## config.mk

```make
export PLATFORM = ihp-sg13g2
export DESIGN_NAME = fpa_timing_gen_flat
export DESIGN_NICKNAME = d
export VERILOG_FILES = /design/src/rtl/fpa_timing_gen_if.sv /design/src/rtl/fpa_timing_gen.sv /design/src/flat_wrapper.sv
export SDC_FILE = /design/constraint.sdc
export NUM_CORES = 1
export LEC_CHECK = 0
export BUFFER_PORTS_ARGS = -buffer_cell sg13g2_buf_2
export CAP_MARGIN = 20
export CELL_PAD_IN_SITES_DETAIL_PLACEMENT = 1
export CELL_PAD_IN_SITES_GLOBAL_PLACEMENT = 1
export CORE_AREA = 18 18 295 216
export CTS_CLUSTER_DIAMETER = 40
export DETAILED_ROUTE_END_ITERATION = 6
export DIE_AREA = 0 0 313 234
export GPL_TIMING_DRIVEN = 0
export PLACE_DENSITY_LB_ADDON = 0.08
export SYNTH_ARGS = -nofsm -noshare
export SYNTH_HDL_FRONTEND = slang
export SYNTH_SLANG_ARGS = --single-unit
```

## constraint.sdc

```tcl
create_clock -name clk -period 1.6 [get_ports clk]
set_clock_uncertainty 0.2 [all_clocks]
set_input_delay 0.16 -clock clk [delete_from_list [all_inputs] [get_ports clk]]
set_output_delay 0.16 -clock clk [all_outputs]
set_load 0.1 [all_outputs]
```

## src/rtl/fpa_timing_gen_if.sv

```systemverilog
// fpa_timing_gen_if
//   Bundles the sequencer-side controls and the array/ADC-side timing outputs
//   of the FPA readout timing generator.
//   master modport: the system sequencer (drives config/trigger, observes timing).
//   slave modport : fpa_timing_gen itself.
//   Optional: FPA_TGEN_DECIM_EN adds the decim control (row decimation).
//   Signals: en, tc, cont, int_len, smp_len, [decim] -> generator
//            row, col, integ, sample, dr, f_sync, f_done, busy, row_idx, col_idx <- generator
interface fpa_timing_gen_if #(
    parameter int ROWS  = 240,
    parameter int COLS  = 320,
    parameter int INT_W = 16,
    parameter int SMP_W = 8
);
    localparam int RW = $clog2(ROWS);
    localparam int CW = $clog2(COLS);

    logic             en;
    logic             tc;
    logic             cont;
    logic [INT_W-1:0] int_len;
    logic [SMP_W-1:0] smp_len;
`ifdef FPA_TGEN_DECIM_EN
    logic             decim;
`endif
    logic [ROWS-1:0]  row;
    logic [COLS-1:0]  col;
    logic             integ;
    logic             sample;
    logic             dr;
    logic             f_sync;
    logic             f_done;
    logic             busy;
    logic [RW-1:0]    row_idx;
    logic [CW-1:0]    col_idx;

    modport master (
`ifdef FPA_TGEN_DECIM_EN
        output decim,
`endif
        output en, tc, cont, int_len, smp_len,
        input  row, col, integ, sample, dr, f_sync, f_done, busy, row_idx, col_idx
    );

    modport slave (
`ifdef FPA_TGEN_DECIM_EN
        input  decim,
`endif
        input  en, tc, cont, int_len, smp_len,
        output row, col, integ, sample, dr, f_sync, f_done, busy, row_idx, col_idx
    );
endinterface

```

## src/rtl/fpa_timing_gen.sv

```systemverilog
// fpa_timing_gen
//   Run-time programmable focal-plane-array readout timing generator.
//   Per row: one-hot row select held for the whole row, an integration window,
//   a sample window, then a one-hot column scan with dr high. Frames start on
//   tc in IDLE; with cont latched high the next frame follows without a gap.
//   All flops update on the falling edge of clk; rst is async active-low.
//   Ports: clk, rst, bus (fpa_timing_gen_if.slave).
//   Optional: FPA_TGEN_DECIM_EN enables bus.decim (visit even rows only).
//
//   state  | meaning
//   IDLE   | no frame; all selects low, counters cleared
//   INTEG  | integration window for row row_idx
//   SAMPLE | sample/hold window for row row_idx
//   READ   | column scan, one column per cycle
module fpa_timing_gen #(
    parameter int ROWS  = 240,
    parameter int COLS  = 320,
    parameter int INT_W = 16,
    parameter int SMP_W = 8
) (
    input logic             clk,
    input logic             rst,
    fpa_timing_gen_if.slave bus
);
    localparam int RW    = $clog2(ROWS);
    localparam int CW    = $clog2(COLS);
    localparam int CNT_W = (INT_W > SMP_W) ? INT_W : SMP_W;

    typedef enum logic [1:0] {IDLE, INTEG, SAMPLE, READ} state_t;

    state_t           state_q, state_d;
    logic [RW-1:0]    row_idx_q, row_idx_d;
    logic [CW-1:0]    col_idx_q, col_idx_d;
    logic [CNT_W-1:0] cnt_q, cnt_d;
    logic [INT_W-1:0] int_len_q, int_len_d;
    logic [SMP_W-1:0] smp_len_q, smp_len_d;
    logic             cont_q, cont_d;
    logic             f_sync_q, f_sync_d;
    logic             f_done_q, f_done_d;

    logic [CNT_W-1:0] new_int_m1;
    logic [CNT_W-1:0] lat_int_m1;
    logic [CNT_W-1:0] lat_smp_m1;
    logic [RW-1:0]    row_step;
    logic             last_row;
    logic             last_col;
    logic             start_frame;

    // Window counters load length-1 and end at zero, so a length of 0 behaves as 1.
    assign new_int_m1 = (bus.int_len == '0) ? '0 : CNT_W'(bus.int_len - INT_W'(1));
    assign lat_int_m1 = (int_len_q == '0) ? '0 : CNT_W'(int_len_q - INT_W'(1));
    assign lat_smp_m1 = (smp_len_q == '0) ? '0 : CNT_W'(smp_len_q - SMP_W'(1));
    assign last_col   = (col_idx_q == CW'(COLS - 1));

`ifdef FPA_TGEN_DECIM_EN
    localparam int LAST_DEC = (ROWS % 2 == 0) ? ROWS - 2 : ROWS - 1;
    logic decim_q, decim_d;
    assign row_step = decim_q ? RW'(2) : RW'(1);
    assign last_row = decim_q ? (row_idx_q == RW'(LAST_DEC)) : (row_idx_q == RW'(ROWS - 1));
`else
    assign row_step = RW'(1);
    assign last_row = (row_idx_q == RW'(ROWS - 1));
`endif

    always_comb begin
        state_d     = state_q;
        row_idx_d   = row_idx_q;
        col_idx_d   = col_idx_q;
        cnt_d       = cnt_q;
        int_len_d   = int_len_q;
        smp_len_d   = smp_len_q;
        cont_d      = cont_q;
        f_sync_d    = 1'b0;
        f_done_d    = 1'b0;
        start_frame = 1'b0;
`ifdef FPA_TGEN_DECIM_EN
        decim_d     = decim_q;
`endif
        if (!bus.en) begin
            state_d   = IDLE;
            row_idx_d = '0;
            col_idx_d = '0;
            cnt_d     = '0;
        end else begin
            case (state_q)
                IDLE: begin
                    start_frame = bus.tc;
                end
                INTEG: begin
                    if (cnt_q == '0) begin
                        state_d = SAMPLE;
                        cnt_d   = lat_smp_m1;
                    end else begin
                        cnt_d = cnt_q - CNT_W'(1);
                    end
                end
                SAMPLE: begin
                    if (cnt_q == '0) begin
                        state_d   = READ;
                        col_idx_d = '0;
                    end else begin
                        cnt_d = cnt_q - CNT_W'(1);
                    end
                end
                READ: begin
                    if (last_col) begin
                        col_idx_d = '0;
                        if (last_row) begin
                            f_done_d  = 1'b1;
                            state_d   = IDLE;
                            row_idx_d = '0;
                            // Continuous mode chains straight into row 0 of the next frame.
                            start_frame = cont_q;
                        end else begin
                            row_idx_d = row_idx_q + row_step;
                            cnt_d     = lat_int_m1;
                            state_d   = INTEG;
                        end
                    end else begin
                        col_idx_d = col_idx_q + CW'(1);
                    end
                end
                default: state_d = IDLE;
            endcase
            if (start_frame) begin
                int_len_d = bus.int_len;
                smp_len_d = bus.smp_len;
                cont_d    = bus.cont;
`ifdef FPA_TGEN_DECIM_EN
                decim_d   = bus.decim;
`endif
                row_idx_d = '0;
                col_idx_d = '0;
                cnt_d     = new_int_m1;
                state_d   = INTEG;
                f_sync_d  = 1'b1;
            end
        end
    end

    always_ff @(negedge clk or negedge rst) begin
        if (!rst) begin
            state_q   <= IDLE;
            row_idx_q <= '0;
            col_idx_q <= '0;
            cnt_q     <= '0;
            int_len_q <= '0;
            smp_len_q <= '0;
            cont_q    <= 1'b0;
            f_sync_q  <= 1'b0;
            f_done_q  <= 1'b0;
`ifdef FPA_TGEN_DECIM_EN
            decim_q   <= 1'b0;
`endif
        end else begin
            state_q   <= state_d;
            row_idx_q <= row_idx_d;
            col_idx_q <= col_idx_d;
            cnt_q     <= cnt_d;
            int_len_q <= int_len_d;
            smp_len_q <= smp_len_d;
            cont_q    <= cont_d;
            f_sync_q  <= f_sync_d;
            f_done_q  <= f_done_d;
`ifdef FPA_TGEN_DECIM_EN
            decim_q   <= decim_d;
`endif
        end
    end

    assign bus.busy    = (state_q != IDLE);
    assign bus.row     = bus.busy ? ({{(ROWS-1){1'b0}}, 1'b1} << row_idx_q) : '0;
    assign bus.col     = (state_q == READ) ? ({{(COLS-1){1'b0}}, 1'b1} << col_idx_q) : '0;
    assign bus.integ   = (state_q == INTEG);
    assign bus.sample  = (state_q == SAMPLE);
    assign bus.dr      = (state_q == READ);
    assign bus.f_sync  = f_sync_q;
    assign bus.f_done  = f_done_q;
    assign bus.row_idx = row_idx_q;
    assign bus.col_idx = col_idx_q;
endmodule

```

## src/flat_wrapper.sv

```systemverilog
// flat-port wrapper written by rule: the top's interface ports become plain ports
module fpa_timing_gen_flat 
#(
    parameter int ROWS  = 240,
    parameter int COLS  = 320,
    parameter int INT_W = 16,
    parameter int SMP_W = 8
)
  (clk, rst, bus_en, bus_tc, bus_cont, bus_int_len, bus_smp_len, bus_row, bus_col, bus_integ, bus_sample, bus_dr, bus_f_sync, bus_f_done, bus_busy, bus_row_idx, bus_col_idx);
  fpa_timing_gen_if #(.ROWS(ROWS), .COLS(COLS), .INT_W(INT_W), .SMP_W(SMP_W)) bus_i ();
  input logic clk;
  input logic rst;
  input wire logic [$bits(bus_i.en)-1:0] bus_en;
  input wire logic [$bits(bus_i.tc)-1:0] bus_tc;
  input wire logic [$bits(bus_i.cont)-1:0] bus_cont;
  input wire logic [$bits(bus_i.int_len)-1:0] bus_int_len;
  input wire logic [$bits(bus_i.smp_len)-1:0] bus_smp_len;
  output wire logic [$bits(bus_i.row)-1:0] bus_row;
  output wire logic [$bits(bus_i.col)-1:0] bus_col;
  output wire logic [$bits(bus_i.integ)-1:0] bus_integ;
  output wire logic [$bits(bus_i.sample)-1:0] bus_sample;
  output wire logic [$bits(bus_i.dr)-1:0] bus_dr;
  output wire logic [$bits(bus_i.f_sync)-1:0] bus_f_sync;
  output wire logic [$bits(bus_i.f_done)-1:0] bus_f_done;
  output wire logic [$bits(bus_i.busy)-1:0] bus_busy;
  output wire logic [$bits(bus_i.row_idx)-1:0] bus_row_idx;
  output wire logic [$bits(bus_i.col_idx)-1:0] bus_col_idx;
  assign bus_i.en = bus_en;
  assign bus_i.tc = bus_tc;
  assign bus_i.cont = bus_cont;
  assign bus_i.int_len = bus_int_len;
  assign bus_i.smp_len = bus_smp_len;
  assign bus_row = bus_i.row;
  assign bus_col = bus_i.col;
  assign bus_integ = bus_i.integ;
  assign bus_sample = bus_i.sample;
  assign bus_dr = bus_i.dr;
  assign bus_f_sync = bus_i.f_sync;
  assign bus_f_done = bus_i.f_done;
  assign bus_busy = bus_i.busy;
  assign bus_row_idx = bus_i.row_idx;
  assign bus_col_idx = bus_i.col_idx;
  fpa_timing_gen #(.ROWS(ROWS), .COLS(COLS), .INT_W(INT_W), .SMP_W(SMP_W)) u_core (.clk(clk), .rst(rst), .bus(bus_i));
endmodule
```

==> impl_metrics.json, run 1 <==
{
  "synth_top_area_cell": "nor2_1",
  "arrival_ns": 2.58,
  "first_pass_iters": 5,
  "clk_latency_ns": 0.36,
  "antenna_found_initial": 0,
  "synth_common_cells": "546 x nor2_1, 130 x nand2_1, 125 x buf_1",
  "timing.final.ws_setup_ns": -1.338,
  "dp_cells": 2110,
  "ant_nets": 0,
  "start_kind": "register",
  "drc": 0,
  "endpoint_kind": "output pin",
  "grtUsageTotal_pct": 20.52,
  "vias": 18205,
  "antenna_cells": 0,
  "drive_above_1_share_pct": 69.15,
  "port_buffers": 607,
  "worst_pin_slew_ns": 0.4652,
  "crit_type": "reg -> out",
  "post-synth-top-count-cell": "nor2_1",
  "place_congestion": 0.6640,
  "finalInstanceArea_um2": 40680,
  "final.setup.tns_ns": -709.36,
  "first_iter_violations": 2269,
  "finalNetCount": 2570,
  "grt_pass1_wl_um": 160700,
  "reg2reg_from": "u_core.cnt_q[0]$_DFFE_NN0P_",
  "holdBufCountCts": 0,
  "overflow": 0,
  "fanout_violations": 1,
  "synthMuxAreaShare_pct": 2.537,
  "syn_area_per_cell_um2": 10.34,
  "clkTransAtPathRegs_ns": 0.05,
  "hpwl_um": 77470,
  "nFillCells": 3247,
  "placed_cell_area_um2": 24950,
  "cts-root-buf": "buf_8",
  "cts_tree": "built",
  "drt_wl_total_um": 143300,
  "initial_core_util_pct": 26.45,
  "seq_area_frac_synth_pct": 21.13,
  "timing.rr.end": "u_core.bus.col_idx[8]$_DFFE_NN0P_",
  "ys_ff_latch": 62,
  "htreeDepth": 4,
  "hp-start": "u_core.int_len_q[15]$_DFFE_NN0P_",
  "synth_flop_cell": "dfrbpq_1",
  "grt_pass1_vias": 15400,
  "cts_made_buffers": 17,
  "status": "finished, violations left",
  "grt_max_degree": 17,
  "cts_num_sinks": 62,
  "die_area_um2": 73240,
  "rows": 52,
  "fp.dieW_um": 313,
  "min_to": "u_core.int_len_q[15]$_DFFE_NN0P_",
  "syn_inst": 1390,
  "irDropWorstVdd_mv": 34.08,
  "setup_violations": 679,
  "syn_to_final_growth_pct": 183.0,
  "worstPathRequired_ns": 1.24,
  "synth_compound_area_share_pct": 9.385,
  "p_leak_nw": 1183,
  "synth_top_area_share_pct": 27.57,
  "synth_xor_xnor_area_share_pct": 3.029,
  "worstPathMaxFanout": 7,
  "r2r_cells": 13,
  "n_tap_cell": 0,
  "clockBufferDepth": 2,
  "ios": 612,
  "synth_comb_area_leader": "simple AND/OR/NAND/NOR gates",
  "rrSetupSlack_ns": -0.89,
  "maxCapViolations": 0,
  "syn_nets": 1419,
  "wl_per_cell_um": 56.39,
  "rsz0062_at_grt": "true",
  "power.density_nw_per_um2": 162.5,
  "core_area_um2": 54340,
  "stdcell_count": 2541,
  "synthSimpleGateAreaFrac_pct": 52.67,
  "synthDistinctLibCells": 35,
  "netlist_top_cells_area": "nor2_1 28%, dfrbpq_1 21%, nand2_1 6.6%",
  "hold_path_class": "reg -> reg",
  "viasPerCell": 7.165,
  "synth.cell_area_um2": 14380,
  "finalHoldViolCount": 0,
  "hold_depth": 1,
  "yosys_warnings": 1,
  "violations": "fanout limit, setup timing",
  "drv_slew": 0,
  "die_y_um": 234,
  "slew-limit-headroom_pct": 81.45
}
-- how the worst max path moves through the flow --
stage	startpoint	endpoint	slack, ns
global placement	bus_int_len[3]	u_core.cnt_q[2]$_DFFE_NN0P_	-1.31
global route	u_core.state_q[1]$_DFFE_NN0P_	bus_col[305]	-1.38
detailed placement	u_core.state_q[0]$_DFFE_NN0P_	bus_col[265]	-1.81
CTS	u_core.state_q[0]$_DFFE_NN0P_	bus_col[297]	-1.19
finish	u_core.state_q[1]$_DFFE_NN0P_	bus_col[305]	-1.34
floorplan	u_core.bus.col_idx[7]$_DFFE_NN0P_	bus_col[263]	-1.12
-- critical path, stage by stage (launching register included) --
cell and delay [ns]:
dfrbpq_2 0.22, nand2_2 0.11, buf_16 0.11, or2_1 0.14
buf_8 0.09, buf_16 0.08, buf_16 0.07, buf_16 0.07
nand2b_2 0.13, buf_8 0.11, buf_1 0.08, nor2_2 0.10
buf_8 0.14
-- stage by stage --
stage / worst slack (ns) / total power [mW] / util, % / hold slack [ns]
after floorplan: -1.119 / 3.225 / - / 0.09549
after global placement: -1.309 / 3.462 / 44.40 / 0.1152
after detailed placement: -1.806 / 3.517 / 45.91 / 0.1167
after CTS: -1.186 / 5.943 / 69.01 / 0.1270
after global routing: -1.376 / 6.748 / 74.86 / 0.1772
final: -1.338 / 6.610 / 74.86 / 0.1633
-- layer usage --
layer / share of wire [%] / routed length (µm) / global-route usage (%) / vias up
Metal5: 0.31 / 451 / 0 / -
Metal4: 16 / 22940 / 4.273 / 61
Metal3: 37 / 53430 / 29.19 / 1891
Metal2: 46 / 66460 / 51.54 / 9457
Metal1: - / - / - / 6796
-- placed cells by master (no fill, tap or decap), types with 13 or more instances in the layout --
master | synthesis | final
and2_2 | 0 | 13
nor2_2 | 4 | 513
buf_4 | 10 | 60
xnor2_1 | 23 | 23
o21ai_1 | 60 | 60
inv_1 | 32 | 89
nor4_2 | 3 | 14
buf_2 | 27 | 191
a21oi_1 | 34 | 33
dfrbpq_2 | 0 | 19
nand3_1 | 25 | 25
nor4_1 | 24 | 13
nand2b_1 | 41 | 33
dfrbpq_1 | 62 | 43
buf_1 | 125 | 260
nor3_1 | 85 | 18
a22oi_1 | 24 | 24
mux2_1 | 19 | 19
nand2_1 | 130 | 28
nor2_1 | 546 | 37
buf_8 | 2 | 636
buf_16 | 2 | 107
nor3_2 | 2 | 69
nand2_2 | 0 | 102
nor2b_2 | 0 | 15
-- flip-flops by register name (all words and copies together), names as in the netlist --
name                count
u_core.bus.row_idx      8
u_core.cnt_q           16
u_core.bus.f_sync       1
u_core.bus.f_done       1
u_core.smp_len_q        8
u_core.cont_q           1
u_core.bus.col_idx      9
u_core.int_len_q       16
u_core.state_q          2
-- cells by family (layout without fill, tap and decap cells) --
kind of cell / count (synthesis) / in the layout
AOI/OAI and AO/OA: 135 / 135
xor gates and xnor gates: 30 / 30
buffers and inverters: 199 / 1350
DFF: 62 / 62
muxes: 20 / 20
and+or+nand+nor: 944 / 944
-- timing repair --
item                       in CTS  in global routing
setup buffers                 197                187
pin swaps                     244                144
setup endpoints to repair     671                690
resized for setup            1293                243
-- report_power, final --
group / internal (mW) / switching, mW / total, mW
clock network: 1.63 / 1.19 / 2.82
logic: 0.575 / 0.747 / 1.32
registers: 2.32 / 0.146 / 2.47
total: 4.53 / 2.08 / 6.61
-- layout make-up --
cell class	instances	area, µm²	area share, %
clock inverters	64	348.4	0.8563
inverters	32	241.3	0.5932
multi-input cells	1129	12670	31.15
flip-flops and latches	62	3072	7.551
repair buffers	1087	20420	50.21
clock buffers	17	749.3	1.842
plain buffers	150	3172	7.796
Power figures use the tool's default switching activity.
==> run 2: changes to the inputs <==
- CORE_AREA: 18 18 295 216 -> 20 20 283 208
- DIE_AREA: 0 0 313 234 -> 0 0 303 228
- clock period: 1.6 -> 3 ns (I/O delays scaled with it)
==> run 2 against run 1 <==
Compared with the run above:
- the run now fails in global routing
- area after synthesis is the same
- synthesized cell count did not move
==> impl_metrics.json, run 2 <==
{
  "synth.cell_area_um2": 14380,
  "die_y_um": 228,
  "cts-root-buf": "buf_8",
  "seq_area_frac_synth_pct": 21.13,
  "cts_num_sinks": 62,
  "htreeDepth": 4,
  "cts_made_buffers": 17,
  "synth_flop_cell": "dfrbpq_1",
  "lastStage": "global routing",
  "endpoint_type": "output port",
  "worst_endpoint": "bus_col[100]",
  "ios": 612,
  "place_congestion": 0.7186,
  "status": "stopped before the end",
  "antenna_found_initial": 0,
  "syn_nets": 1419,
  "fp.dieW_um": 303,
  "syn_inst": 1390,
  "post-synth-top-count-cell": "nor2_1",
  "grt_max_degree": 17,
  "port_buffers": 607,
  "synthDistinctLibCells": 35,
  "hpwl_um": 75160,
  "ys_ff_latch": 62,
  "synth_top_area_share_pct": 27.57,
  "syn_area_per_cell_um2": 10.34,
  "initial_core_util_pct": 29.56,
  "yosys_warnings": 1,
  "stop_error": "[ERROR DPL-0033] detailed placement checks failed during check placement.",
  "dp_cells": 2111,
  "clockBufferDepth": 2,
  "post-place-ws_ns": -1.102,
  "synth_top_area_cell": "nor2_1",
  "netlist_top_cells_area": "nor2_1 28%, dfrbpq_1 21%, nand2_1 6.6%",
  "rows": 49,
  "holdBufCountCts": 0,
  "synth_common_cells": "546 x nor2_1, 130 x nand2_1, 125 x buf_1"
}
[run 2: cell counts after synthesis]
Identical to the previous run, type by type.
[run 2: kinds of logic after synthesis]
| group | synth area share (%) |
|---|---|
| DFF | 21.13 |
| AOI/OAI and AO/OA | 9.385 |
| xor gates and xnor gates | 3.029 |
| and+or+nand+nor | 52.67 |
| buffers and inverters | 11.25 |
| muxes | 2.537 |
[run 2: timing repair]
| item | in CTS |
|---|---|
| resized for setup | 1235 |
| setup endpoints to repair | 601 |
| pin swaps | 225 |
| setup buffers | 150 |
[run 2: metrics by stage]
stage | hold WS (ns) | area, µm²
4_1_cts | 0.1339 | 35940
3_5_place_dp | 0.1216 | 24630
3_3_place_gp | 0.1190 | 23800
2_1_floorplan | 0.09549 | 18300
==> run 3: changes to the inputs <==
- CELL_PAD_IN_SITES_DETAIL_PLACEMENT: 1 -> not set
- CELL_PAD_IN_SITES_GLOBAL_PLACEMENT: 1 -> not set
- CORE_AREA: 20 20 283 208 -> 20 20 211 214
- CTS_CLUSTER_DIAMETER: 40 -> not set
- DIE_AREA: 0 0 303 228 -> 0 0 231 234
- PLACE_DENSITY_LB_ADDON: 0.08 -> 0.15
==> run 3 against run 2 <==
Compared with the run above:
- synthesized cell count unchanged
- area after synthesis is the same
- the flow again stops in global routing
==> impl_metrics.json, run 3 <==
{
  "rows": 50,
  "cts_num_sinks": 62,
  "grt_max_degree": 17,
  "syn_inst": 1390,
  "synth.cell_area_um2": 14380,
  "initial_core_util_pct": 39.91,
  "stop_error": "[ERROR DPL-0038] Utilization greater than 100%, impossible to legalize",
  "cts_made_buffers": 17,
  "netlist_top_cells_area": "nor2_1 28%, dfrbpq_1 21%, nand2_1 6.6%",
  "synth_top_area_cell": "nor2_1",
  "syn_nets": 1419,
  "dp_cells": 2110,
  "worst_endpoint": "bus_col[292]",
  "clockBufferDepth": 2,
  "synth_top_area_share_pct": 27.57,
  "ios": 612,
  "htreeDepth": 4,
  "holdBufCountCts": 0,
  "lastStage": "global routing",
  "endpoint_type": "output port",
  "seq_area_frac_synth_pct": 21.13,
  "hpwl_um": 62600,
  "yosys_warnings": 1,
  "place_congestion": 0.7360,
  "post-synth-top-count-cell": "nor2_1",
  "ys_ff_latch": 62,
  "cts-root-buf": "buf_8",
  "die_y_um": 234,
  "synthDistinctLibCells": 35,
  "syn_area_per_cell_um2": 10.34,
  "synth_common_cells": "546 x nor2_1, 130 x nand2_1, 125 x buf_1",
  "status": "stopped before the end",
  "synth_flop_cell": "dfrbpq_1",
  "port_buffers": 607,
  "fp.dieW_um": 231
}
-- run 3: cell counts after synthesis --
Identical to the previous run, type by type.
-- run 3: kinds of logic after synthesis --
kind of cell | Yosys count | share of synthesized area [%]
AND/OR/NAND/NOR | 944 | 52.67
buffers and inverters | 199 | 11.25
AO/OA/AOI/OAI | 135 | 9.385
flip-flops | 62 | 21.13
XOR/XNOR | 30 | 3.029
multiplexers | 20 | 2.537
-- run 3: timing repair --
item                       CTS
setup endpoints to repair  593
resized for setup          803
setup buffers               69
pin swaps                   82
hold endpoints to repair     0
-- run 3: metrics by stage --
| step | area, µm² | hold WS [ns] | utilization (%) | setup TNS (ns) | setup WS (ns) |
|---|---|---|---|---|---|
| floorplan | 18300 | 0.09549 | - | -164.15 | -0.5589 |
| global placement | 23800 | 0.1092 | 66.10 | -117.37 | -0.5734 |
| detailed placement | 24630 | 0.1217 | 68.37 | -311.31 | -1.080 |
| CTS | 31760 | 0.1268 | 88.19 | -278.35 | -0.6191 |
